The PDK used here is IHP SG13G2 with a modified .lib file: the timing, capacitance and power values were changed, while the .lef, .gds and wire RC files are unchanged. All results below are for the modified .lib, and differ from what the original PDK gives.

## config.mk

```make
export PLATFORM = ihp-sg13g2
export DESIGN_NAME = npc_pipe_unit_flat
export DESIGN_NICKNAME = d
export VERILOG_FILES = /design/src/rtl/npc_pipe_unit_if.sv /design/src/rtl/npc_pipe_unit.sv /design/src/flat_wrapper.sv
export SDC_FILE = /design/constraint.sdc
export NUM_CORES = 1
export LEC_CHECK = 0
export ABC_AREA = 1
export BUFFER_PORTS_ARGS = -buffer_cell sg13g2_buf_4
export CORE_MARGIN = 25
export CORE_UTILIZATION = 45
export CTS_CLUSTER_DIAMETER = 50
export DETAILED_ROUTE_END_ITERATION = 12
export GPL_ROUTABILITY_DRIVEN = 1
export LIB_FILES = /design/modified/sg13g2_stdcell_typ_1p20V_25C.lib
export PLACE_DENSITY = 0.74
export RECOVER_POWER = 25
export SYNTH_ARGS = -nofsm -noshare
export SYNTH_HDL_FRONTEND = slang
export SYNTH_SLANG_ARGS = --single-unit
```

## constraint.sdc

```tcl
create_clock -name clk -period 2 [get_ports clk]
set_input_delay 0.2 -clock clk [delete_from_list [all_inputs] [get_ports clk]]
set_output_delay 0.2 -clock clk [all_outputs]
set_load 0.01 [all_outputs]
```

## src/rtl/npc_pipe_unit_if.sv

```systemverilog
// Handshake bundle between the controller/IM side and the next-PC unit.
// The slave modport is the PC unit itself; the master modport is whatever drives the selectors.
interface npc_pipe_unit_if #(
   parameter int AW = 32
);
   logic          stall;
   logic [2:0]    npc_sel;
   logic          link;
   logic          ra_src;
   logic          zero;
   logic          bgez_flag;
   logic [31:0]   instr;
   logic [AW-1:0] reg_addr;
   logic [AW-1:0] pc;
   logic [AW-1:0] pc_plus4;
   logic          taken;
   logic          ras_mispred;
   logic [4:0]    ras_count;

   modport master (
      output stall, npc_sel, link, ra_src, zero, bgez_flag, instr, reg_addr,
      input  pc, pc_plus4, taken, ras_mispred, ras_count
   );

   modport slave (
      input  stall, npc_sel, link, ra_src, zero, bgez_flag, instr, reg_addr,
      output pc, pc_plus4, taken, ras_mispred, ras_count
   );
endinterface

```

## src/rtl/npc_pipe_unit.sv

```systemverilog
// Registered PC and next-PC selection (+4, BEQ/BNE/BGEZ, J/JAL, JR) for the MIPS core.
// Optional return-address stack that checks JR $ra targets, enabled by defining NPC_RAS_EN.
module npc_pipe_unit #(
   parameter int            AW        = 32,
   parameter logic [AW-1:0] RESET_PC  = AW'(32'h0000_3000),
   parameter int            RAS_DEPTH = 4
) (
   input logic             clk,
   input logic             reset,
   npc_pipe_unit_if.slave  io_npc
);

   localparam logic [2:0] SEL_SEQ  = 3'b000;
   localparam logic [2:0] SEL_BEQ  = 3'b001;
   localparam logic [2:0] SEL_BNE  = 3'b010;
   localparam logic [2:0] SEL_BGEZ = 3'b011;
   localparam logic [2:0] SEL_J    = 3'b100;
   localparam logic [2:0] SEL_JR   = 3'b101;

   logic [AW-1:0]    r_pc;
   logic [AW-1:0]    w_seq;
   logic [AW+17:0]   w_off_wide;
   logic [AW-1:0]    w_br;
   logic [AW-1:0]    w_jmp;
   logic [AW-1:0]    w_jr;
   logic [AW-1:0]    w_target;
   logic [AW-1:0]    w_next;
   logic             w_taken;

   assign w_seq      = r_pc + AW'(4);
   assign w_off_wide = {{AW{io_npc.instr[15]}}, io_npc.instr[15:0], 2'b00};
   assign w_br       = w_seq + w_off_wide[AW-1:0];
   assign w_jr       = {io_npc.reg_addr[AW-1:2], 2'b00};

   // Region-relative jump: upper bits come from the delay-slot PC, not the current PC.
   generate
      if (AW > 28) begin : g_jmp_wide
         assign w_jmp = {w_seq[AW-1:28], io_npc.instr[25:0], 2'b00};
      end else begin : g_jmp_narrow
         logic [27:0] w_jidx;
         assign w_jidx = {io_npc.instr[25:0], 2'b00};
         assign w_jmp  = w_jidx[AW-1:0];
      end
   endgenerate

   // Redirect decision and target choice for the current selector.
   always_comb begin
      w_taken  = 1'b0;
      w_target = w_seq;
      case (io_npc.npc_sel)
         SEL_SEQ: begin
            w_taken  = 1'b0;
            w_target = w_seq;
         end
         SEL_BEQ: begin
            w_taken  = io_npc.zero;
            w_target = w_br;
         end
         SEL_BNE: begin
            w_taken  = ~io_npc.zero;
            w_target = w_br;
         end
         SEL_BGEZ: begin
            w_taken  = io_npc.bgez_flag;
            w_target = w_br;
         end
         SEL_J: begin
            w_taken  = 1'b1;
            w_target = w_jmp;
         end
         SEL_JR: begin
            w_taken  = 1'b1;
            w_target = w_jr;
         end
         default: begin
            w_taken  = 1'b0;
            w_target = w_seq;
         end
      endcase
   end

   assign w_next = w_taken ? w_target : w_seq;

   // PC register; stall freezes it.
   always_ff @(posedge clk or posedge reset) begin
      if (reset) begin
         r_pc <= RESET_PC;
      end else if (!io_npc.stall) begin
         r_pc <= w_next;
      end
   end

   assign io_npc.pc       = r_pc;
   assign io_npc.pc_plus4 = w_seq;
   assign io_npc.taken    = w_taken;

`ifdef NPC_RAS_EN
   localparam int PW = (RAS_DEPTH > 1) ? $clog2(RAS_DEPTH) : 1;

   logic [AW-1:0] r_ras [RAS_DEPTH];
   logic [PW-1:0] r_sp;
   logic [4:0]    r_count;
   logic          r_mispred;
   logic          w_push;
   logic          w_pop;
   logic [AW-1:0] w_top;
   logic          w_unused_ok;

   // BGEZAL pushes even when not taken, since $ra is written either way.
   assign w_push = ~io_npc.stall & io_npc.link &
                   ((io_npc.npc_sel == SEL_BGEZ) | (io_npc.npc_sel == SEL_J));
   assign w_pop  = ~io_npc.stall & io_npc.ra_src & (io_npc.npc_sel == SEL_JR);
   assign w_top  = r_ras[r_sp - PW'(1)];

   // Circular stack: a push onto a full stack overwrites the oldest slot.
   always_ff @(posedge clk or posedge reset) begin
      if (reset) begin
         for (int i = 0; i < RAS_DEPTH; i++) begin
            r_ras[i] <= '0;
         end
         r_sp      <= '0;
         r_count   <= 5'd0;
         r_mispred <= 1'b0;
      end else if (w_push) begin
         r_ras[r_sp] <= w_seq;
         r_sp        <= r_sp + PW'(1);
         if (r_count != 5'(RAS_DEPTH)) begin
            r_count <= r_count + 5'd1;
         end
      end else if (w_pop) begin
         if (r_count == 5'd0) begin
            r_mispred <= 1'b1;
         end else begin
            r_mispred <= (w_top != w_jr);
            r_sp      <= r_sp - PW'(1);
            r_count   <= r_count - 5'd1;
         end
      end
   end

   assign io_npc.ras_count   = r_count;
   assign io_npc.ras_mispred = r_mispred;
   assign w_unused_ok        = &{1'b0, io_npc.instr[31:26], io_npc.reg_addr[1:0]};
`else
   logic w_unused_ok;

   assign io_npc.ras_count   = 5'd0;
   assign io_npc.ras_mispred = 1'b0;
   assign w_unused_ok        = &{1'b0, io_npc.instr[31:26], io_npc.reg_addr[1:0],
                                 io_npc.link, io_npc.ra_src};
`endif

endmodule

```

## src/flat_wrapper.sv

```systemverilog
// flat-port wrapper written by rule: the top's interface ports become plain ports
module npc_pipe_unit_flat 
#(
   parameter int            AW        = 32,
   parameter logic [AW-1:0] RESET_PC  = AW'(32'h0000_3000),
   parameter int            RAS_DEPTH = 4
)
  (clk, reset, io_npc_stall, io_npc_npc_sel, io_npc_link, io_npc_ra_src, io_npc_zero, io_npc_bgez_flag, io_npc_instr, io_npc_reg_addr, io_npc_pc, io_npc_pc_plus4, io_npc_taken, io_npc_ras_mispred, io_npc_ras_count);
  npc_pipe_unit_if #(.AW(AW)) io_npc_i ();
  input logic clk;
  input logic reset;
  input wire logic [$bits(io_npc_i.stall)-1:0] io_npc_stall;
  input wire logic [$bits(io_npc_i.npc_sel)-1:0] io_npc_npc_sel;
  input wire logic [$bits(io_npc_i.link)-1:0] io_npc_link;
  input wire logic [$bits(io_npc_i.ra_src)-1:0] io_npc_ra_src;
  input wire logic [$bits(io_npc_i.zero)-1:0] io_npc_zero;
  input wire logic [$bits(io_npc_i.bgez_flag)-1:0] io_npc_bgez_flag;
  input wire logic [$bits(io_npc_i.instr)-1:0] io_npc_instr;
  input wire logic [$bits(io_npc_i.reg_addr)-1:0] io_npc_reg_addr;
  output wire logic [$bits(io_npc_i.pc)-1:0] io_npc_pc;
  output wire logic [$bits(io_npc_i.pc_plus4)-1:0] io_npc_pc_plus4;
  output wire logic [$bits(io_npc_i.taken)-1:0] io_npc_taken;
  output wire logic [$bits(io_npc_i.ras_mispred)-1:0] io_npc_ras_mispred;
  output wire logic [$bits(io_npc_i.ras_count)-1:0] io_npc_ras_count;
  assign io_npc_i.stall = io_npc_stall;
  assign io_npc_i.npc_sel = io_npc_npc_sel;
  assign io_npc_i.link = io_npc_link;
  assign io_npc_i.ra_src = io_npc_ra_src;
  assign io_npc_i.zero = io_npc_zero;
  assign io_npc_i.bgez_flag = io_npc_bgez_flag;
  assign io_npc_i.instr = io_npc_instr;
  assign io_npc_i.reg_addr = io_npc_reg_addr;
  assign io_npc_pc = io_npc_i.pc;
  assign io_npc_pc_plus4 = io_npc_i.pc_plus4;
  assign io_npc_taken = io_npc_i.taken;
  assign io_npc_ras_mispred = io_npc_i.ras_mispred;
  assign io_npc_ras_count = io_npc_i.ras_count;
  npc_pipe_unit #(.AW(AW), .RESET_PC(RESET_PC), .RAS_DEPTH(RAS_DEPTH)) u_core (.clk(clk), .reset(reset), .io_npc(io_npc_i));
endmodule
```

## ihp-sg13g2_excerpts/config.mk

```make
# Excerpt of ihp-sg13g2/config.mk
# A value set with ?= is a default, which the design's own settings replace.
export DONT_USE_CELLS += \
sg13g2_lgcp_1 \
sg13g2_sighold \
sg13g2_slgcp_1 \
sg13g2_dfrbp_2
export MIN_ROUTING_LAYER    ?= Metal2
export MAX_ROUTING_LAYER    ?= Metal5
```

## ihp-sg13g2_excerpts/tech.lef

```lef
# Excerpt of ihp-sg13g2/lef/sg13g2_tech.lef
LAYER Metal1
  TYPE ROUTING ;
  DIRECTION HORIZONTAL ;
  PITCH 0.42 ;
  WIDTH 0.16 ;
END Metal1
LAYER Metal2
  TYPE ROUTING ;
  DIRECTION VERTICAL ;
  PITCH 0.48 ;
  WIDTH 0.20 ;
END Metal2
LAYER Metal3
  TYPE ROUTING ;
  DIRECTION HORIZONTAL ;
  PITCH 0.42 ;
  WIDTH 0.20 ;
END Metal3
LAYER Metal4
  TYPE ROUTING ;
  DIRECTION VERTICAL ;
  PITCH 0.48 ;
  WIDTH 0.20 ;
END Metal4
LAYER Metal5
  TYPE ROUTING ;
  DIRECTION HORIZONTAL ;
  PITCH 0.42 ;
  WIDTH 0.20 ;
END Metal5
# Excerpt of ihp-sg13g2/lef/sg13g2_stdcell.lef
SITE CoreSite
  CLASS CORE ;
  SIZE 0.48 BY 3.78 ;
END CoreSite
```

## ihp-sg13g2_excerpts/setRC.tcl

```tcl
# Excerpt of ihp-sg13g2/setRC.tcl
# Resistance in kohm and capacitance in pF, per um of wire. Final timing uses extracted values instead.
set_layer_rc -layer Metal2 -resistance 2.53519E-03 -capacitance 1.69121E-04
set_layer_rc -layer Metal3 -resistance 1.54329E-03 -capacitance 1.82832E-04
set_layer_rc -layer Metal4 -resistance 6.31424E-04 -capacitance 1.66454E-04
set_layer_rc -layer Metal5 -resistance 6.84051E-04 -capacitance 8.57431E-05
set_wire_rc -signal -resistance 2.07259E-03 -capacitance 1.73072E-04
set_wire_rc -clock -resistance 2.48603E-03 -capacitance 1.44812E-04
```

## ihp-sg13g2_excerpts/modified/cells.lib

```liberty
/* Modified .lib (not the original IHP SG13G2 values) */
/* An excerpt, not the whole library; the values are the modified ones that the flow read. Cells:
   for some kinds of gate, the type with the most total area after synthesis of the first run. It
   also covers part of the worst setup path after layout of the first run. Delay tables are given
   for some arcs of that path, cut to the rows and columns near its slews and loads. Where several
   tables fit an arc's edges, the slowest sets its delay; tables that set no delay on this path are
   left out. Further tables are examples, with their first few index points only. Other cells,
   attributes and tables are omitted. */
/* /design/modified/sg13g2_stdcell_typ_1p20V_25C.lib (modified) */
library (sg13g2_stdcell_typ_1p20V_25C) {
  delay_model : table_lookup;
  capacitive_load_unit (1,pf);
  leakage_power_unit : "1pW";
  time_unit : "1ns";
  voltage_unit : "1V";
  input_threshold_pct_fall : 50;
  input_threshold_pct_rise : 50;
  nom_voltage : 1.2;
  output_threshold_pct_fall : 50;
  output_threshold_pct_rise : 50;
  slew_lower_threshold_pct_fall : 20;
  slew_lower_threshold_pct_rise : 20;
  slew_upper_threshold_pct_fall : 80;
  slew_upper_threshold_pct_rise : 80;
  power_lut_template (POWER_7x7ds1) {
    variable_1 : input_transition_time;
    variable_2 : total_output_net_capacitance;
  }
  lu_table_template (TIMING_DELAY_7x7ds1) {
    variable_1 : input_net_transition;
    variable_2 : total_output_net_capacitance;
  }
  power_lut_template (passive_POWER_7x1ds1) {
    variable_1 : input_transition_time;
  }
  cell (sg13g2_a21oi_2) {
    area : 14.5152;
    pin (Y) {
      direction : "output";
      function : "!((A1*A2)+B1)";
      timing () {
        related_pin : "A1";
        timing_sense : negative_unate;
        timing_type : combinational;
        cell_rise (TIMING_DELAY_7x7ds1) {
          index_1 ("0.0186, 0.0966, 0.174");
          index_2 ("0.001, 0.0468");
          values ( \
            "0.0341514, 0.142816", \
            "0.0538383, 0.168714", \
            "0.0641917, 0.190417" \
          );
        }
      }
    }
    pin (A1) {
      direction : "input";
      capacitance : 0.00639434;
      rise_capacitance : 0.00633392;
      fall_capacitance : 0.00645476;
    }
    pin (A2) {
      direction : "input";
      capacitance : 0.00668831;
      rise_capacitance : 0.0067885;
      fall_capacitance : 0.00658812;
    }
    pin (B1) {
      direction : "input";
      capacitance : 0.00620412;
      rise_capacitance : 0.00635982;
      fall_capacitance : 0.00604842;
    }
  }
  cell (sg13g2_a22oi_1) {
    area : 10.8486;
    cell_leakage_power : 119.424;
    pin (Y) {
      direction : "output";
      function : "!((A1*A2)+(B1*B2))";
    }
    pin (A1) {
      direction : "input";
      capacitance : 0.00341397;
      rise_capacitance : 0.00338863;
      fall_capacitance : 0.00343932;
    }
    pin (A2) {
      direction : "input";
      capacitance : 0.00340526;
      rise_capacitance : 0.00346177;
      fall_capacitance : 0.00334876;
    }
    pin (B1) {
      direction : "input";
      capacitance : 0.00334166;
      rise_capacitance : 0.00349256;
      fall_capacitance : 0.00319077;
    }
    pin (B2) {
      direction : "input";
      capacitance : 0.00331693;
      rise_capacitance : 0.00338667;
      fall_capacitance : 0.0032472;
    }
  }
  cell (sg13g2_and2_1) {
    area : 9.072;
    cell_leakage_power : 103.208;
    pin (X) {
      direction : "output";
      function : "(A*B)";
      timing () {
        related_pin : "A";
        timing_sense : positive_unate;
        timing_type : combinational;
        cell_rise (TIMING_DELAY_7x7ds1) {
          index_1 ("0.0186, 0.0966");
          index_2 ("0.001, 0.0234, 0.039");
          values ( \
            "0.0590048, 0.120223, 0.159119", \
            "0.0876536, 0.149738, 0.188566" \
          );
        }
      }
    }
    pin (A) {
      direction : "input";
      capacitance : 0.00264426;
      rise_capacitance : 0.00264614;
      fall_capacitance : 0.00264237;
    }
    pin (B) {
      direction : "input";
      capacitance : 0.00263756;
      rise_capacitance : 0.00269308;
      fall_capacitance : 0.00258205;
    }
  }
  cell (sg13g2_buf_1) {
    area : 7.2576;
    cell_leakage_power : 59.5712;
    pin (X) {
      direction : "output";
      function : "A";
      timing () {
        related_pin : "A";
        timing_sense : positive_unate;
        timing_type : combinational;
        cell_fall (TIMING_DELAY_7x7ds1) {
          index_1 ("0.0186, 0.0966");
          index_2 ("0.001, 0.0234");
          values ( \
            "0.0421586, 0.0863128", \
            "0.068385, 0.113709" \
          );
        }
      }
    }
    pin (A) {
      direction : "input";
      capacitance : 0.00217285;
      rise_capacitance : 0.00220102;
      fall_capacitance : 0.00214469;
    }
  }
  cell (sg13g2_dfrbpq_1) {
    area : 48.9888;
    cell_leakage_power : 444.149;
    pin (Q) {
      direction : "output";
      function : "IQ";
    }
    pin (CLK) {
      direction : "input";
      capacitance : 0.00335131;
      rise_capacitance : 0.00359291;
      fall_capacitance : 0.00306944;
      internal_power () {
        rise_power (passive_POWER_7x1ds1) {
          index_1 ("0.0186, 0.0966, 0.174");
          values ( \
            "0.00751182, 0.00724914, 0.00726709" \
          );
        }
      }
    }
    pin (D) {
      direction : "input";
      capacitance : 0.00171774;
      rise_capacitance : 0.00170553;
      fall_capacitance : 0.00172996;
    }
    pin (RESET_B) {
      direction : "input";
      capacitance : 0.00615486;
      rise_capacitance : 0.00616687;
      fall_capacitance : 0.00614484;
    }
    ff (IQ,IQN) {
      clear : "RESET_B'";
      clocked_on : "CLK";
      next_state : "D";
    }
  }
  cell (sg13g2_dfrbpq_2) {
    area : 50.8032;
    pin (Q) {
      direction : "output";
      function : "IQ";
      timing () {
        related_pin : "CLK";
        timing_sense : non_unate;
        timing_type : rising_edge;
        cell_rise (TIMING_DELAY_7x7ds1) {
          index_1 ("0.0186, 0.0966");
          index_2 ("0.001, 0.0468");
          values ( \
            "0.135658, 0.193788", \
            "0.166073, 0.224196" \
          );
        }
      }
    }
    pin (CLK) {
      direction : "input";
      capacitance : 0.00336266;
      rise_capacitance : 0.00360467;
      fall_capacitance : 0.00308031;
    }
    pin (D) {
      direction : "input";
      capacitance : 0.00172217;
      rise_capacitance : 0.00171013;
      fall_capacitance : 0.00173422;
    }
    pin (RESET_B) {
      direction : "input";
      capacitance : 0.00620817;
      rise_capacitance : 0.00622071;
      fall_capacitance : 0.00619773;
    }
    ff (IQ,IQN) {
      clear : "RESET_B'";
      clocked_on : "CLK";
      next_state : "D";
    }
  }
  cell (sg13g2_inv_1) {
    area : 5.4432;
    cell_leakage_power : 57.9629;
    pin (Y) {
      direction : "output";
      function : "!(A)";
      timing () {
        related_pin : "A";
        timing_sense : negative_unate;
        timing_type : combinational;
        cell_fall (TIMING_DELAY_7x7ds1) {
          index_1 ("0.0186, 0.0966");
          index_2 ("0.001, 0.0234");
          values ( \
            "0.012328, 0.0447319", \
            "0.0246042, 0.073067" \
          );
        }
      }
    }
    pin (A) {
      direction : "input";
      capacitance : 0.00346961;
      rise_capacitance : 0.00353223;
      fall_capacitance : 0.00340701;
    }
  }
  cell (sg13g2_nand2_1) {
    area : 7.2576;
    cell_leakage_power : 81.2456;
    pin (Y) {
      direction : "output";
      function : "!(A*B)";
    }
    pin (A) {
      direction : "input";
      capacitance : 0.00288593;
      rise_capacitance : 0.00292764;
      fall_capacitance : 0.00284422;
    }
    pin (B) {
      direction : "input";
      capacitance : 0.00297812;
      rise_capacitance : 0.00309603;
      fall_capacitance : 0.0028602;
    }
  }
  cell (sg13g2_nand2_2) {
    area : 10.8864;
    pin (Y) {
      direction : "output";
      function : "!(A*B)";
      timing () {
        related_pin : "B";
        timing_sense : negative_unate;
        timing_type : combinational;
        cell_fall (TIMING_DELAY_7x7ds1) {
          index_1 ("0.0186, 0.0966, 0.174");
          index_2 ("0.001, 0.0468, 0.078");
          values ( \
            "0.0301858, 0.119867, 0.179709", \
            "0.0516199, 0.153138, 0.213625", \
            "0.0636537, 0.181533, 0.24476" \
          );
        }
      }
    }
    pin (A) {
      direction : "input";
      capacitance : 0.00559162;
      rise_capacitance : 0.00568422;
      fall_capacitance : 0.00549903;
    }
    pin (B) {
      direction : "input";
      capacitance : 0.00571313;
      rise_capacitance : 0.00595231;
      fall_capacitance : 0.00547395;
    }
  }
  cell (sg13g2_nor2_1) {
    area : 7.2576;
    cell_leakage_power : 82.0943;
    pin (Y) {
      direction : "output";
      function : "!(A+B)";
      internal_power () {
        related_pin : "B";
        rise_power (POWER_7x7ds1) {
          index_1 ("0.0186, 0.0966");
          index_2 ("0.001, 0.0234, 0.039");
          values ( \
            "0.0015888, 0.00188597, 0.00188775", \
            "0.00152947, 0.00170581, 0.00173107" \
          );
        }
      }
    }
    pin (A) {
      direction : "input";
      capacitance : 0.00337515;
      rise_capacitance : 0.00334352;
      fall_capacitance : 0.00340679;
    }
    pin (B) {
      direction : "input";
      capacitance : 0.00324016;
      rise_capacitance : 0.00332197;
      fall_capacitance : 0.00315833;
    }
  }
  cell (sg13g2_nor4_2) {
    area : 21.7728;
    pin (Y) {
      direction : "output";
      function : "!(A+B+C+D)";
      timing () {
        related_pin : "D";
        timing_sense : negative_unate;
        timing_type : combinational;
        cell_rise (TIMING_DELAY_7x7ds1) {
          index_1 ("0.0186, 0.0966");
          index_2 ("0.001, 0.0468, 0.078");
          values ( \
            "0.0460768, 0.251536, 0.388223", \
            "0.0640375, 0.270493, 0.407707" \
          );
        }
      }
    }
    pin (A) {
      direction : "input";
      capacitance : 0.00639236;
      rise_capacitance : 0.00631851;
      fall_capacitance : 0.00646619;
    }
    pin (B) {
      direction : "input";
      capacitance : 0.00634605;
      rise_capacitance : 0.00632679;
      fall_capacitance : 0.0063653;
    }
    pin (C) {
      direction : "input";
      capacitance : 0.00629599;
      rise_capacitance : 0.00632717;
      fall_capacitance : 0.00626481;
    }
    pin (D) {
      direction : "input";
      capacitance : 0.00614271;
      rise_capacitance : 0.00634773;
      fall_capacitance : 0.00593768;
    }
  }
  cell (sg13g2_o21ai_1) {
    area : 9.072;
    cell_leakage_power : 102.578;
    pin (Y) {
      direction : "output";
      function : "!((A1+A2)*B1)";
      timing () {
        related_pin : "A1";
        timing_sense : negative_unate;
        timing_type : combinational;
        cell_rise (TIMING_DELAY_7x7ds1) {
          index_1 ("0.0186, 0.0966, 0.174");
          index_2 ("0.001, 0.0234");
          values ( \
            "0.0775361, 0.259407", \
            "0.110604, 0.296997", \
            "0.132105, 0.329167" \
          );
        }
      }
    }
    pin (A1) {
      direction : "input";
      capacitance : 0.00475389;
      rise_capacitance : 0.00488449;
      fall_capacitance : 0.00462328;
    }
    pin (A2) {
      direction : "input";
      capacitance : 0.00471025;
      rise_capacitance : 0.00497383;
      fall_capacitance : 0.00444666;
    }
    pin (B1) {
      direction : "input";
      capacitance : 0.00452558;
      rise_capacitance : 0.00465246;
      fall_capacitance : 0.00439869;
    }
  }
  cell (sg13g2_or2_1) {
    area : 9.072;
    cell_leakage_power : 56.2985;
    pin (X) {
      direction : "output";
      function : "(A+B)";
      timing () {
        related_pin : "A";
        timing_sense : positive_unate;
        timing_type : combinational;
        cell_rise (TIMING_DELAY_7x7ds1) {
          index_1 ("0.0186, 0.0966, 0.174");
          index_2 ("0.001, 0.0234");
          values ( \
            "0.0349474, 0.0758514", \
            "0.0579888, 0.0992174", \
            "0.0728481, 0.114616" \
          );
        }
      }
    }
    pin (A) {
      direction : "input";
      capacitance : 0.00338219;
      rise_capacitance : 0.00336924;
      fall_capacitance : 0.00339512;
    }
    pin (B) {
      direction : "input";
      capacitance : 0.00314705;
      rise_capacitance : 0.00321808;
      fall_capacitance : 0.00307602;
    }
  }
  cell (sg13g2_tielo) {
    area : 7.2576;
    cell_leakage_power : 46.8569;
    pin (L_LO) {
      direction : "output";
      function : "0";
    }
  }
  cell (sg13g2_xnor2_1) {
    area : 14.5152;
    cell_leakage_power : 144.128;
    pin (Y) {
      direction : "output";
      function : "!(A^B)";
      internal_power () {
        related_pin : "B";
        rise_power (POWER_7x7ds1) {
          index_1 ("0.0186, 0.0966");
          index_2 ("0.001, 0.0234, 0.039");
          values ( \
            "0.00779557, 0.00776317, 0.00758631", \
            "0.00746512, 0.00761962, 0.00758207" \
          );
        }
      }
    }
    pin (A) {
      direction : "input";
      capacitance : 0.00545314;
      rise_capacitance : 0.00548533;
      fall_capacitance : 0.00542094;
    }
    pin (B) {
      direction : "input";
      capacitance : 0.00493566;
      rise_capacitance : 0.00495632;
      fall_capacitance : 0.004915;
    }
  }
  cell (sg13g2_xor2_1) {
    area : 14.5152;
    pin (X) {
      direction : "output";
      function : "(A^B)";
      timing () {
        related_pin : "B";
        timing_sense : positive_unate;
        timing_type : combinational;
        when : "!A";
        cell_rise (TIMING_DELAY_7x7ds1) {
          index_1 ("0.0186, 0.0966");
          index_2 ("0.001, 0.0234, 0.039");
          values ( \
            "0.047161, 0.128109, 0.184097", \
            "0.0668909, 0.149207, 0.205669" \
          );
        }
      }
    }
    pin (A) {
      direction : "input";
      capacitance : 0.00557291;
      rise_capacitance : 0.00563924;
      fall_capacitance : 0.00550657;
    }
    pin (B) {
      direction : "input";
      capacitance : 0.00498154;
      rise_capacitance : 0.00506027;
      fall_capacitance : 0.00490282;
    }
  }
}
```

Results with the modified .lib:
# Cells and area after synthesis of the first run, for the excerpt's cell types
# synth_cell_usage
cell,n,area_um2
dfrbpq_1,30,1469.7
nor2_1,109,791.1
xnor2_1,44,638.7
inv_1,89,484.4
a22oi_1,39,423.1
nand2_1,34,246.8
buf_1,33,239.5
xor2_1,11,159.7
o21ai_1,17,154.2
nand2_2,10,108.9
nor4_2,4,87.1
and2_1,7,63.5
or2_1,3,27.2
a21oi_2,1,14.5
tielo,1,7.3
types not in the excerpt (12),157,1627.5
total,589,6543.1

# Slew, load and delay along the final worst setup path of the first run
# With extracted wires. A load is pins plus wire; the timer also models wire resistance, so a delay can differ from the table's value at that load.
# layout_path_start
path_kind,reg-to-reg
launch_clk_at_ns,0.1760
# layout_arcs
cell,arc,edges,wire_delay_in_ns,in_slew_ns,load_cap_pF,arc_delay_ns
dfrbpq_2,CLK->Q,rise->rise,0.0000,0.0316,0.0110,0.1533
nand2_2,B->Y,rise->fall,0.0002,0.0295,0.0114,0.0538
nor3_2,C->Y,fall->rise,0.0001,0.0412,0.0110,0.0728
nor2b_2,B_N->Y,rise->rise,0.0002,0.0763,0.0130,0.1052
nand2_2,A->Y,rise->fall,0.0002,0.0519,0.0134,0.0596
nor3_2,C->Y,fall->rise,0.0002,0.0495,0.0111,0.0752
nor2b_2,B_N->Y,rise->rise,0.0001,0.0776,0.0114,0.1022
nand2_2,A->Y,rise->fall,0.0002,0.0475,0.0109,0.0529
buf_1,A->X,fall->fall,0.0001,0.0436,0.0085,0.0654
buf_1,A->X,fall->fall,0.0000,0.0286,0.0066,0.0566
nor4_2,D->Y,fall->rise,0.0000,0.0240,0.0096,0.0857
nand3_1,A->Y,rise->fall,0.0001,0.1029,0.0033,0.0772
[9 not listed],--,--,--,--,--,--
nor3_2,B->Y,fall->rise,0.0001,0.0258,0.0092,0.0769
inv_1,A->Y,rise->fall,0.0001,0.0685,0.0101,0.0374
a21oi_2,A1->Y,fall->rise,0.0001,0.0281,0.0123,0.0636
nor3_2,C->Y,rise->fall,0.0001,0.0597,0.0068,0.0307
nor2b_2,A->Y,fall->rise,0.0000,0.0222,0.0140,0.0522
nor3_1,C->Y,rise->fall,0.0002,0.0544,0.0038,0.0313
nor2b_1,A->Y,fall->rise,0.0000,0.0312,0.0065,0.0532
xor2_1,B->X,rise->rise,0.0001,0.0527,0.0070,0.0775
a21oi_1,A1->Y,rise->fall,0.0001,0.0536,0.0038,0.0520
nor2_1,B->Y,fall->rise,0.0000,0.0413,0.0058,0.0526
nor2_1,B->Y,rise->fall,0.0001,0.0518,0.0062,0.0336
inv_1,A->Y,fall->rise,0.0001,0.0244,0.0028,0.0169
# layout_path_end
t_arrival_ns,2.3854
t_required_ns,2.0938
path_slack_ns,-0.2916

Results with the modified .lib:
==> impl_metrics.csv, run 1 <==
group,metric,value,unit
yosys,ys_seq_elements,30,
pwr,ir_drop,7.35,mV
place,gp_congestion,0.542,
worst_setup_path,cpMostUsedCell,"nor3_2",
sta,slew_headroom,81.0,%
detailed_routing,vias,5328,
clocking,cts_buffer_depth,2,
worst_setup_path,regToRegSetupSlack,-290,ps
detailed_routing,first_iter_violations,407,
worst_setup_path,crit_path_start_kind,"register",
floorplanning,taps,0,
sta,finalClockSkew,6.77,ps
clocking,clk_pin_slew,40,ps
worst_setup_path,worst_ep_arrival_time,2390,ps
global_routing,grt_pass1_wl,34.3,mm
layout,area_delta_synth_final,65.4,%
yosys,synth_cells,589,
worst_setup_path,r2r_cells,32,
clocking,clock_sinks,30,
sta,fin_ws,-292,ps
layout,antennaDiodeCount,0,
sta,drv_fanout,0,
clocking,cts_root_buf,"buf_4",
yosys,seq_area_frac_synth,22.5,%
clocking,tritoncts,"done",
worst_setup_path,crit_start,"u_core.io_npc.pc[3]",
run_status,violations,"negative setup slack",
worst_setup_path,cpPeakStageDelay,150,ps
global_routing,grt_pass1_vias,5090,
sta,layout_min_cycle_time,2290,ps
min_path,hold_path_class,"input port to register",
floorplanning,start_util,46.5,%
worst_setup_path,reg2reg_to,"u_core.io_npc.pc[30]",
floorplanning,core_area,14100,um^2
detailed_routing,routed_wl,22.7,mm
layout,final_nets,1055,
yosys,ys_types,27,
detailed_routing,vias_per_cell,5.40,
yosys,yosys_warnings,1,
sta,slew_viol_final,0,
floorplanning,rows,31,
place,hpwl,16.8,mm
global_routing,grt_max_degree,9,
layout,drive_gt1_share,27.2,%
worst_setup_path,crit_type,"register to register",
place,dpl_worst_slack,-281,ps
floorplanning,die_y,171,um
detailed_routing,wl_per_cell,23.0,um
yosys,synth.avg_cell_area,11.1,um^2
global_routing,grt-ovfl-total,0,
clocking,insertion_delay,180,ps
yosys,netlist.area_leader.share,22.5,%
floorplanning,die_x,171,um
layout,finalCoreUtilization,77.0,%
place,portBuffers,124,
floorplanning,pin_count,145,
worst_setup_path,worst-path-max-fanout,3,
worst_setup_path,cp-end-kind,"register",
sta,rsz0062_at_grt,"true",
flow_run,maxCapViolCount,0,
yosys,synthesis.area,6540,um^2
detailed_routing,first_pass_iters,4,
detailed_routing,ant_nets,0,
sta,fin_crit_sh,115,%
clocking,htree_levels,3,
global_routing,grt.total_usage,10.3,%
worst_setup_path,critPathRequiredTime,2090,ps
worst_setup_path,crit_slowest_cell,"dfrbpq_2",
clocking,cts_buffers,9,
yosys,synth_largest_area_cell,"dfrbpq_1",
layout,largest_reg_flops,30,
sta,clock.fmax,0.436,GHz
detailed_routing,drc,0,
global_routing,grt_antenna_before_repair,0,
run_status,status,"finished, violations left",
sta,worst_slew_pin_slew,477,ps
worst_setup_path,cp-endpoint,"u_core.io_npc.pc[30]",
pwr,power_density,276,nW/um^2
sta,finalHoldViolCount,0,
worst_setup_path,r2r_start,"u_core.io_npc.pc[3]",
floorplanning,die_area,29100,um^2
yosys,synthTopCellsByArea,"dfrbpq_1 22%, nor2_1 12%, xnor2_1 9.8%",
sta,setup_viol,23,
pwr,p_leak,216,nW
-- stage by stage --
step           hold WS (ps)  power [mW]  instances  TNS [ps]  area [um^2]
2_1_floorplan           257        1.56        598      -779         6620
5_1_grt                 184        3.24        986     -8850        10800
3_5_place_dp            257        2.28        869     -2870         9500
3_3_place_gp            251        2.23        869     -1520         9500
6_report                208        2.99        986     -4380        10800
4_1_cts                 207        2.84        971     -3660        10500
-- final cells by class --
class                           count  area (um^2)
Clock inverter                      2         10.9
Clock buffer                       14          167
Tie cell                           10         72.6
Multi-Input combinational cell    436         4680
Sequential cell                    30         1470
Inverter                           89          488
Fill cell                         650         3240
Timing Repair Buffer              405         3930
-- timing repair --
action,in CTS,in global routing
hold buffers,0,0
pin swaps,28,32
setup endpoints to repair,20,29
resized for setup,45,49
setup buffers,91,25
-- logic make-up (layout without fill, tap and decap cells) --
family	count (synthesis)	after routing	synth area share (%)
DFF	30	30	22.5
and+or+nand+nor	290	290	39.8
xor gates and xnor gates	55	55	12.2
AOI/OAI and AO/OA	91	91	14.3
other	1	10	0.111
buffers and inverters	122	510	11.1
-- how the worst min path moves through the flow --
stage	cells after the start	endpoint	start	slack, ps
6_report	4	u_core.io_npc.pc[25]	io_npc_stall	210
5_1_grt	4	u_core.io_npc.pc[25]	io_npc_stall	180
4_1_cts	4	u_core.io_npc.pc[25]	io_npc_stall	210
3_5_place_dp	2	u_core.io_npc.pc[10]	u_core.io_npc.pc[10]	260
3_3_place_gp	2	u_core.io_npc.pc[10]	u_core.io_npc.pc[10]	250
2_1_floorplan	2	u_core.io_npc.pc[10]	u_core.io_npc.pc[10]	260
-- synthesized netlist by cell type (all sizes together) --
master and instances:
o21ai 17, and2 7, tielo 1, nand2b 4, nand3b 3, nor3 40, nand3 19, xnor2 44
a21oi 28, or2 3, buf 33, xor2 11, nand2 44, nor2b 49, nor4 9, nor2 112
a21o 1, dfrbpq 30, inv 89, a22oi 39, a221oi 6
-- layer usage --
metal	up-vias	track usage (%)	wire, um
Metal1	2686	-	-
Metal2	2350	28.0	12200
Metal3	288	14.1	8590
Metal4	4	1.03	1930
Metal5	-	0	42
-- report_power, final --
group	switching [mW]	internal, mW	total, mW
combinational	1.04	0.863	1.90
sequential	0.0783	0.655	0.733
clock	0.198	0.160	0.358
total	1.31	1.68	2.99
-- cell usage in the layout, fill, tap and decap left out, types with 25 or more instances in the layout --
cell type,instances
nor2b_2,25
nand2_1,25
dfrbpq_1,28
nor2_1,93
xnor2_1,44
buf_1,264
a22oi_1,39
inv_1,89
buf_4,123
nor3_2,29
-- critical path: cells and delay by family, from the launching register on --
family          cells  cell delay (ps)
compound gates      2              110
xor+xnor            3              260
flops               1              150
simple gates       22             1420
buf+inv             5              270
(Power assumes the default switching activity.)
==> run 2: changes to the inputs <==
--- a/config.mk
+++ b/config.mk
@@ -14,7 +14,6 @@
 export GPL_ROUTABILITY_DRIVEN = 1
 export LIB_FILES = /design/modified/sg13g2_stdcell_typ_1p20V_25C.lib
 export PLACE_DENSITY = 0.74
-export RECOVER_POWER = 25
 export SYNTH_ARGS = -nofsm -noshare
 export SYNTH_HDL_FRONTEND = slang
 export SYNTH_SLANG_ARGS = --single-unit
Results with the modified .lib:
==> run 2 against run 1 <==
Net effect: the flow still finishes with violations (negative setup slack); non-clock buffer count unchanged; final cell count unchanged; hold slack worse by 0.84 ps; largest power group unchanged; clock power about the same; sequential share of layout area about the same; largest cell class unchanged; clock skew about the same; register-to-register slack about the same; total power up 0.28%.
==> impl_metrics.csv, run 2 (synthesized netlist as in run 1, its figures left out) <==
group,metric,value,unit
worst_setup_path,critPathRequiredTime,2090,ps
detailed_routing,vias_per_cell,5.40,
detailed_routing,routed_wl,22.7,mm
clocking,clock_sinks,30,
worst_setup_path,crit_slowest_cell,"dfrbpq_2",
floorplanning,die_area,29100,um^2
worst_setup_path,worst_ep_arrival_time,2390,ps
worst_setup_path,crit_path_start_kind,"register",
global_routing,grt.total_usage,10.3,%
layout,antennaDiodeCount,0,
layout,final_nets,1055,
detailed_routing,first_pass_iters,5,
worst_setup_path,worst-path-max-fanout,3,
worst_setup_path,cp-end-kind,"register",
detailed_routing,top_layer_used,"Metal5",
sta,worst_slew_pin_slew,473,ps
layout,ff_latch_area,1470,um^2
detailed_routing,first_iter_violations,427,
clocking,hold_buffers,0,
worst_setup_path,cpPeakStageDelay,150,ps
floorplanning,pin_count,145,
sta,clock.fmax,0.436,GHz
pwr,power_density,276,nW/um^2
layout,largest_reg_flops,30,
place,gp_congestion,0.542,
global_routing,grt_pass1_vias,5090,
global_routing,grt_max_degree,9,
floorplanning,taps,0,
detailed_routing,wl_per_cell,23.1,um
sta,finalHoldViolCount,0,
clocking,cts_root_buf,"buf_4",
sta,slew_viol_final,0,
sta,drv_fanout,0,
layout,multiInputGateArea,4680,um^2
run_status,violations,"negative setup slack",
worst_setup_path,regToRegSetupSlack,-290,ps
floorplanning,die_y,171,um
min_path,hold_end,"u_core.io_npc.pc[25]",
worst_setup_path,r2r_start,"u_core.io_npc.pc[3]",
sta,fin_crit_sh,115,%
layout,nFillCells,647,
global_routing,grt_antenna_before_repair,0,
global_routing,grt_pass1_wl,34.3,mm
worst_setup_path,cpMostUsedCell,"nor3_2",
min_path,worstHoldStart,"io_npc_stall",
run_status,status,"finished, violations left",
sta,finalClockSkew,6.47,ps
clocking,tritoncts,"done",
layout,final_common_cell,"buf_1",
floorplanning,rows,31,
sta,slew_headroom,81.1,%
clocking,cts_buffer_depth,2,
sta,layout_min_cycle_time,2290,ps
clocking,clk_pin_slew,40,ps
worst_setup_path,reg2reg_to,"u_core.io_npc.pc[30]",
flow_run,maxCapViolCount,0,
clocking,insertion_delay,180,ps
detailed_routing,drc,0,
worst_setup_path,r2r_cells,32,
floorplanning,die_x,171,um
place,portBuffers,124,
floorplanning,start_util,46.5,%
sta,rsz0062_at_grt,"true",
min_path,hold_path_class,"input port to register",
pwr,p_leak,216,nW
layout,area_delta_synth_final,65.7,%
layout,drive_gt1_share,27.6,%
sta,whs,207,ps
detailed_routing,vias,5329,
global_routing,grt-ovfl-total,0,
detailed_routing,ant_nets,0,
floorplanning,core_area,14100,um^2
sta,fin_tns_setup,-4480,ps
sta,fin_ws,-293,ps
layout,final_cell_mix,"261 x buf_1, 127 x buf_4, 93 x nor2_1",
sta,setup_viol,23,
clocking,cts_buffers,9,
min_path,hold_path_depth,4,
place,hpwl,16.8,mm
clocking,htree_levels,3,
detailed_routing,drt-metal2-wl,12.2,mm
detailed_routing,wl_metal4,1.86,mm
pwr,ir_drop,7.31,mV
detailed_routing,metal3WireLength,8.61,mm
worst_setup_path,crit_type,"register to register",
-- run 2: changes by cell type in the layout (fill, tap and decap cells not counted) --
cell / before / now
buf_4: 123 / 127
dlygate4sd2_1: 1 / 0
buf_1: 264 / 261
-- run 2: timing repair --
item                                    4_1_cts  5_1_grt
pin swaps                                    28       32
resized for setup                            45       49
endpoints found under the hold margin         0        0
endpoints found under the setup margin       20       29
setup buffers                                91       25
-- run 2: how the worst max path moves through the flow --
stage | from | endpoint | slack [ps] | cells after the start
5_1_grt | u_core.io_npc.pc[3] | u_core.io_npc.pc[30] | -480 | 32
2_1_floorplan | u_core.io_npc.pc[2] | u_core.io_npc.pc[31] | -210 | 32
3_3_place_gp | u_core.io_npc.pc[2] | u_core.io_npc.pc[31] | -190 | 34
6_report | u_core.io_npc.pc[3] | u_core.io_npc.pc[30] | -290 | 32
3_5_place_dp | u_core.io_npc.pc[2] | u_core.io_npc.pc[31] | -280 | 34
4_1_cts | u_core.io_npc.pc[3] | u_core.io_npc.pc[31] | -270 | 33
-- run 2: critical path: cells and delay by family, from the launching register on --
family | cells | cell delay, ps
xor+xnor | 3 | 260
compound gates | 2 | 110
flops | 1 | 150
simple gates | 22 | 1430
buf+inv | 5 | 270
-- run 2: area by class of cell --
type	instances	share of cell area, %
Tie cell	10	0.669
Sequential cell	30	13.6
Inverter	89	4.50
Clock inverter	2	0.100
Multi-Input combinational cell	436	43.1
Clock buffer	14	1.54
Timing Repair Buffer	405	36.5
-- run 2: power by group --
| part | internal, mW | switching, mW |
|---|---|---|
| logic | 0.869 | 1.04 |
| clock network | 0.160 | 0.198 |
| registers | 0.655 | 0.0792 |
| total | 1.68 | 1.31 |
-- run 2: layer usage --
metal   global-route usage [%]  vias to the layer above
Metal5                       0                        -
Metal4                    1.03                        2
Metal3                    14.1                      294
Metal2                    28.0                     2348
Metal1                       -                     2685
-- run 2: stage by stage --
| stage | util [%] | power [mW] | area [um^2] | worst slack, ps | std cells |
|---|---|---|---|---|---|
| 2_1_floorplan | - | 1.56 | 6620 | -213 | 598 |
| 3_3_place_gp | 67.6 | 2.23 | 9500 | -193 | 869 |
| 3_5_place_dp | 67.6 | 2.28 | 9500 | -281 | 869 |
| 4_1_cts | 75.0 | 2.84 | 10500 | -271 | 971 |
| 5_1_grt | 77.1 | 3.25 | 10800 | -477 | 986 |
| 6_report | 77.1 | 3.00 | 10800 | -293 | 986 |
==> run 3: changes to the inputs <==
--- a/config.mk
+++ b/config.mk
@@ -7,6 +7,7 @@
 export LEC_CHECK = 0
 export ABC_AREA = 1
 export BUFFER_PORTS_ARGS = -buffer_cell sg13g2_buf_4
+export CORE_ASPECT_RATIO = 1.25
 export CORE_MARGIN = 25
 export CORE_UTILIZATION = 45
 export CTS_CLUSTER_DIAMETER = 50
@@ -14,6 +15,7 @@
 export GPL_ROUTABILITY_DRIVEN = 1
 export LIB_FILES = /design/modified/sg13g2_stdcell_typ_1p20V_25C.lib
 export PLACE_DENSITY = 0.74
+export SLEW_MARGIN = 20
 export SYNTH_ARGS = -nofsm -noshare
 export SYNTH_HDL_FRONTEND = slang
 export SYNTH_SLANG_ARGS = --single-unit
Results with the modified .lib:
==> run 3 against run 2 <==
Net effect: the flow still finishes with violations (negative setup slack); flip-flop and latch count unchanged; hold slack got worse by 18 ps; clock power increased by 3%; register-to-register slack worse by 60 ps; core utilization decreased by 2.0 points; combinational power is 3% lower; final cell count fell by 3.4%; critical path type unchanged; clock skew about the same; largest power group unchanged.
==> impl_metrics.csv, run 3 (synthesized netlist as in run 1, its figures left out) <==
group,metric,value,unit
global_routing,grt.total_usage,10.2,%
run_status,status,"finished, violations left",
layout,drive_gt1_share,27.8,%
pwr,p_int,1.66,mW
sta,fin_ws,-353,ps
place,portBuffers,124,
clocking,clk_pin_slew,40,ps
clocking,cts_buffer_depth,2,
layout,nFillCells,692,
floorplanning,die_area,29200,um^2
min_path,hold_path_class,"input port to register",
sta,slew_viol_final,0,
detailed_routing,first_iter_violations,361,
floorplanning,pin_count,145,
worst_setup_path,worst-path-max-fanout,3,
detailed_routing,routed_wl,22.3,mm
layout,multiInputGateArea,4650,um^2
floorplanning,taps,0,
run_status,violations,"negative setup slack",
worst_setup_path,crit_type,"register to register",
pwr,p_seq_share,24.9,%
floorplanning,rows,35,
layout,final_cell_mix,"225 x buf_1, 126 x buf_4, 95 x nor2_1",
pwr,p_clk_share,12.4,%
detailed_routing,vias,5176,
clocking,insertion_delay,180,ps
sta,finalClockSkew,6.05,ps
sta,worst_slew_pin_slew,347,ps
worst_setup_path,crit_family,"simple AND/OR/NAND/NOR gates",
sta,fin_crit_sh,118,%
clocking,cts_buffers,9,
place,gp_congestion,0.545,
worst_setup_path,crit_path_start_kind,"register",
pwr,p_switching,1.30,mW
floorplanning,start_util,46.2,%
worst_setup_path,crit_slowest_cell,"dfrbpq_2",
sta,clock.fmax,0.425,GHz
detailed_routing,vias_per_cell,5.44,
pwr,pwr-share-comb,62.8,%
sta,drv_fanout,0,
global_routing,grt-ovfl-total,0,
sta,rsz0062_at_grt,"true",
clocking,cts_root_buf,"buf_4",
clocking,tritoncts,"done",
layout,area_delta_synth_final,62.6,%
global_routing,grt_pass1_vias,4939,
clocking,htree_levels,3,
worst_setup_path,cp-end-kind,"register",
sta,layout_min_cycle_time,2350,ps
pwr,swShare,43.9,%
detailed_routing,drc,0,
detailed_routing,ant_nets,0,
layout,finalCoreUtilization,75.1,%
clocking,clock_sinks,30,
pwr,power_density,279,nW/um^2
pwr,p_leak,227,nW
layout,ff_latch_area,1470,um^2
global_routing,grt_pass1_wl,33.7,mm
sta,whs,188,ps
worst_setup_path,worst_ep_arrival_time,2440,ps
layout,largest_reg_flops,30,
floorplanning,core_area,14200,um^2
flow_run,maxCapViolCount,0,
sta,setup_viol,21,
worst_setup_path,path_buf_inv,3,
worst_setup_path,cpMostUsedCell,"nor3_2",
global_routing,grt_max_degree,9,
pwr,ir_drop,5.55,mV
worst_setup_path,cpPeakStageDelay,160,ps
detailed_routing,first_pass_iters,4,
place,dpl_worst_slack,-302,ps
floorplanning,die_y,185,um
global_routing,grt_antenna_before_repair,0,
layout,final_nets,1021,
place,hpwl,16.8,mm
worst_setup_path,critPathRequiredTime,2090,ps
sta,slew_headroom,86.1,%
layout,antennaDiodeCount,0,
layout,final_common_cell,"buf_1",
floorplanning,die_x,158,um
detailed_routing,wl_per_cell,23.4,um
sta,finalHoldViolCount,0,
-- run 3: worst reg2reg max path: cells and delay by family (launching register included) --
kind | cells | stage delay, ps
buffers and inverters | 3 | 150
XOR/XNOR | 3 | 210
AO/OA/AOI/OAI | 1 | 50
flip-flops | 1 | 160
AND/OR/NAND/NOR | 27 | 1680
-- run 3: layout make-up --
class | instances | share of cell area [%]
clock buffers | 14 | 1.57
clock inverters | 2 | 0.102
inverters | 89 | 4.55
multi-input cells | 436 | 43.7
flip-flops and latches | 30 | 13.8
tie cells | 10 | 0.682
repair buffers | 371 | 35.5
-- run 3: power groups by stage --
stage                     registers [mW]  clock network, mW  logic [mW]
final                              0.738              0.367        1.86
after global routing               0.749              0.410        2.06
after CTS                          0.735              0.376        1.72
after detailed placement           0.739                  0        1.53
after global placement             0.735                  0        1.48
after floorplan                    0.752                  0       0.812
-- run 3: per-layer routing --
metal / up-vias / GRT usage, % / wire length, um
Metal5: - / 0 / 0
Metal2: 2282 / 27.4 / 12000
Metal1: 2637 / - / -
Metal4: 0 / 1.17 / 1650
Metal3: 257 / 13.9 / 8630
-- run 3: per-stage QoR --
stage	cells	area (um^2)	power [mW]	TNS (ps)
6_report	952	10600	2.97	-4730
5_1_grt	952	10600	3.21	-8330
4_1_cts	947	10400	2.83	-3350
3_5_place_dp	859	9430	2.27	-3050
2_1_floorplan	598	6620	1.56	-779
3_3_place_gp	859	9430	2.21	-1500
-- run 3: timing repair --
action	CTS	global route
pin swaps	18	45
hold buffers	0	0
resized for setup	47	49
endpoints found under the setup margin	19	28
setup buffers	74	30
-- run 3: worst paths after layout --
kind | start | endpoint | slack, ps | cells past startpoint
setup / recovery | u_core.io_npc.pc[2] | u_core.io_npc.pc[29] | -350 | 34
hold / removal | io_npc_stall | u_core.io_npc.pc[28] | 190 | 3
setup reg to reg | u_core.io_npc.pc[2] | u_core.io_npc.pc[29] | -350 | 34
hold reg to reg | u_core.io_npc.pc[10] | u_core.io_npc.pc[10] | 260 | 2
max in group asynchronous | reset | u_core.io_npc.pc[30] | 1290 | 4
min in group asynchronous | reset | u_core.io_npc.pc[8] | 240 | 2
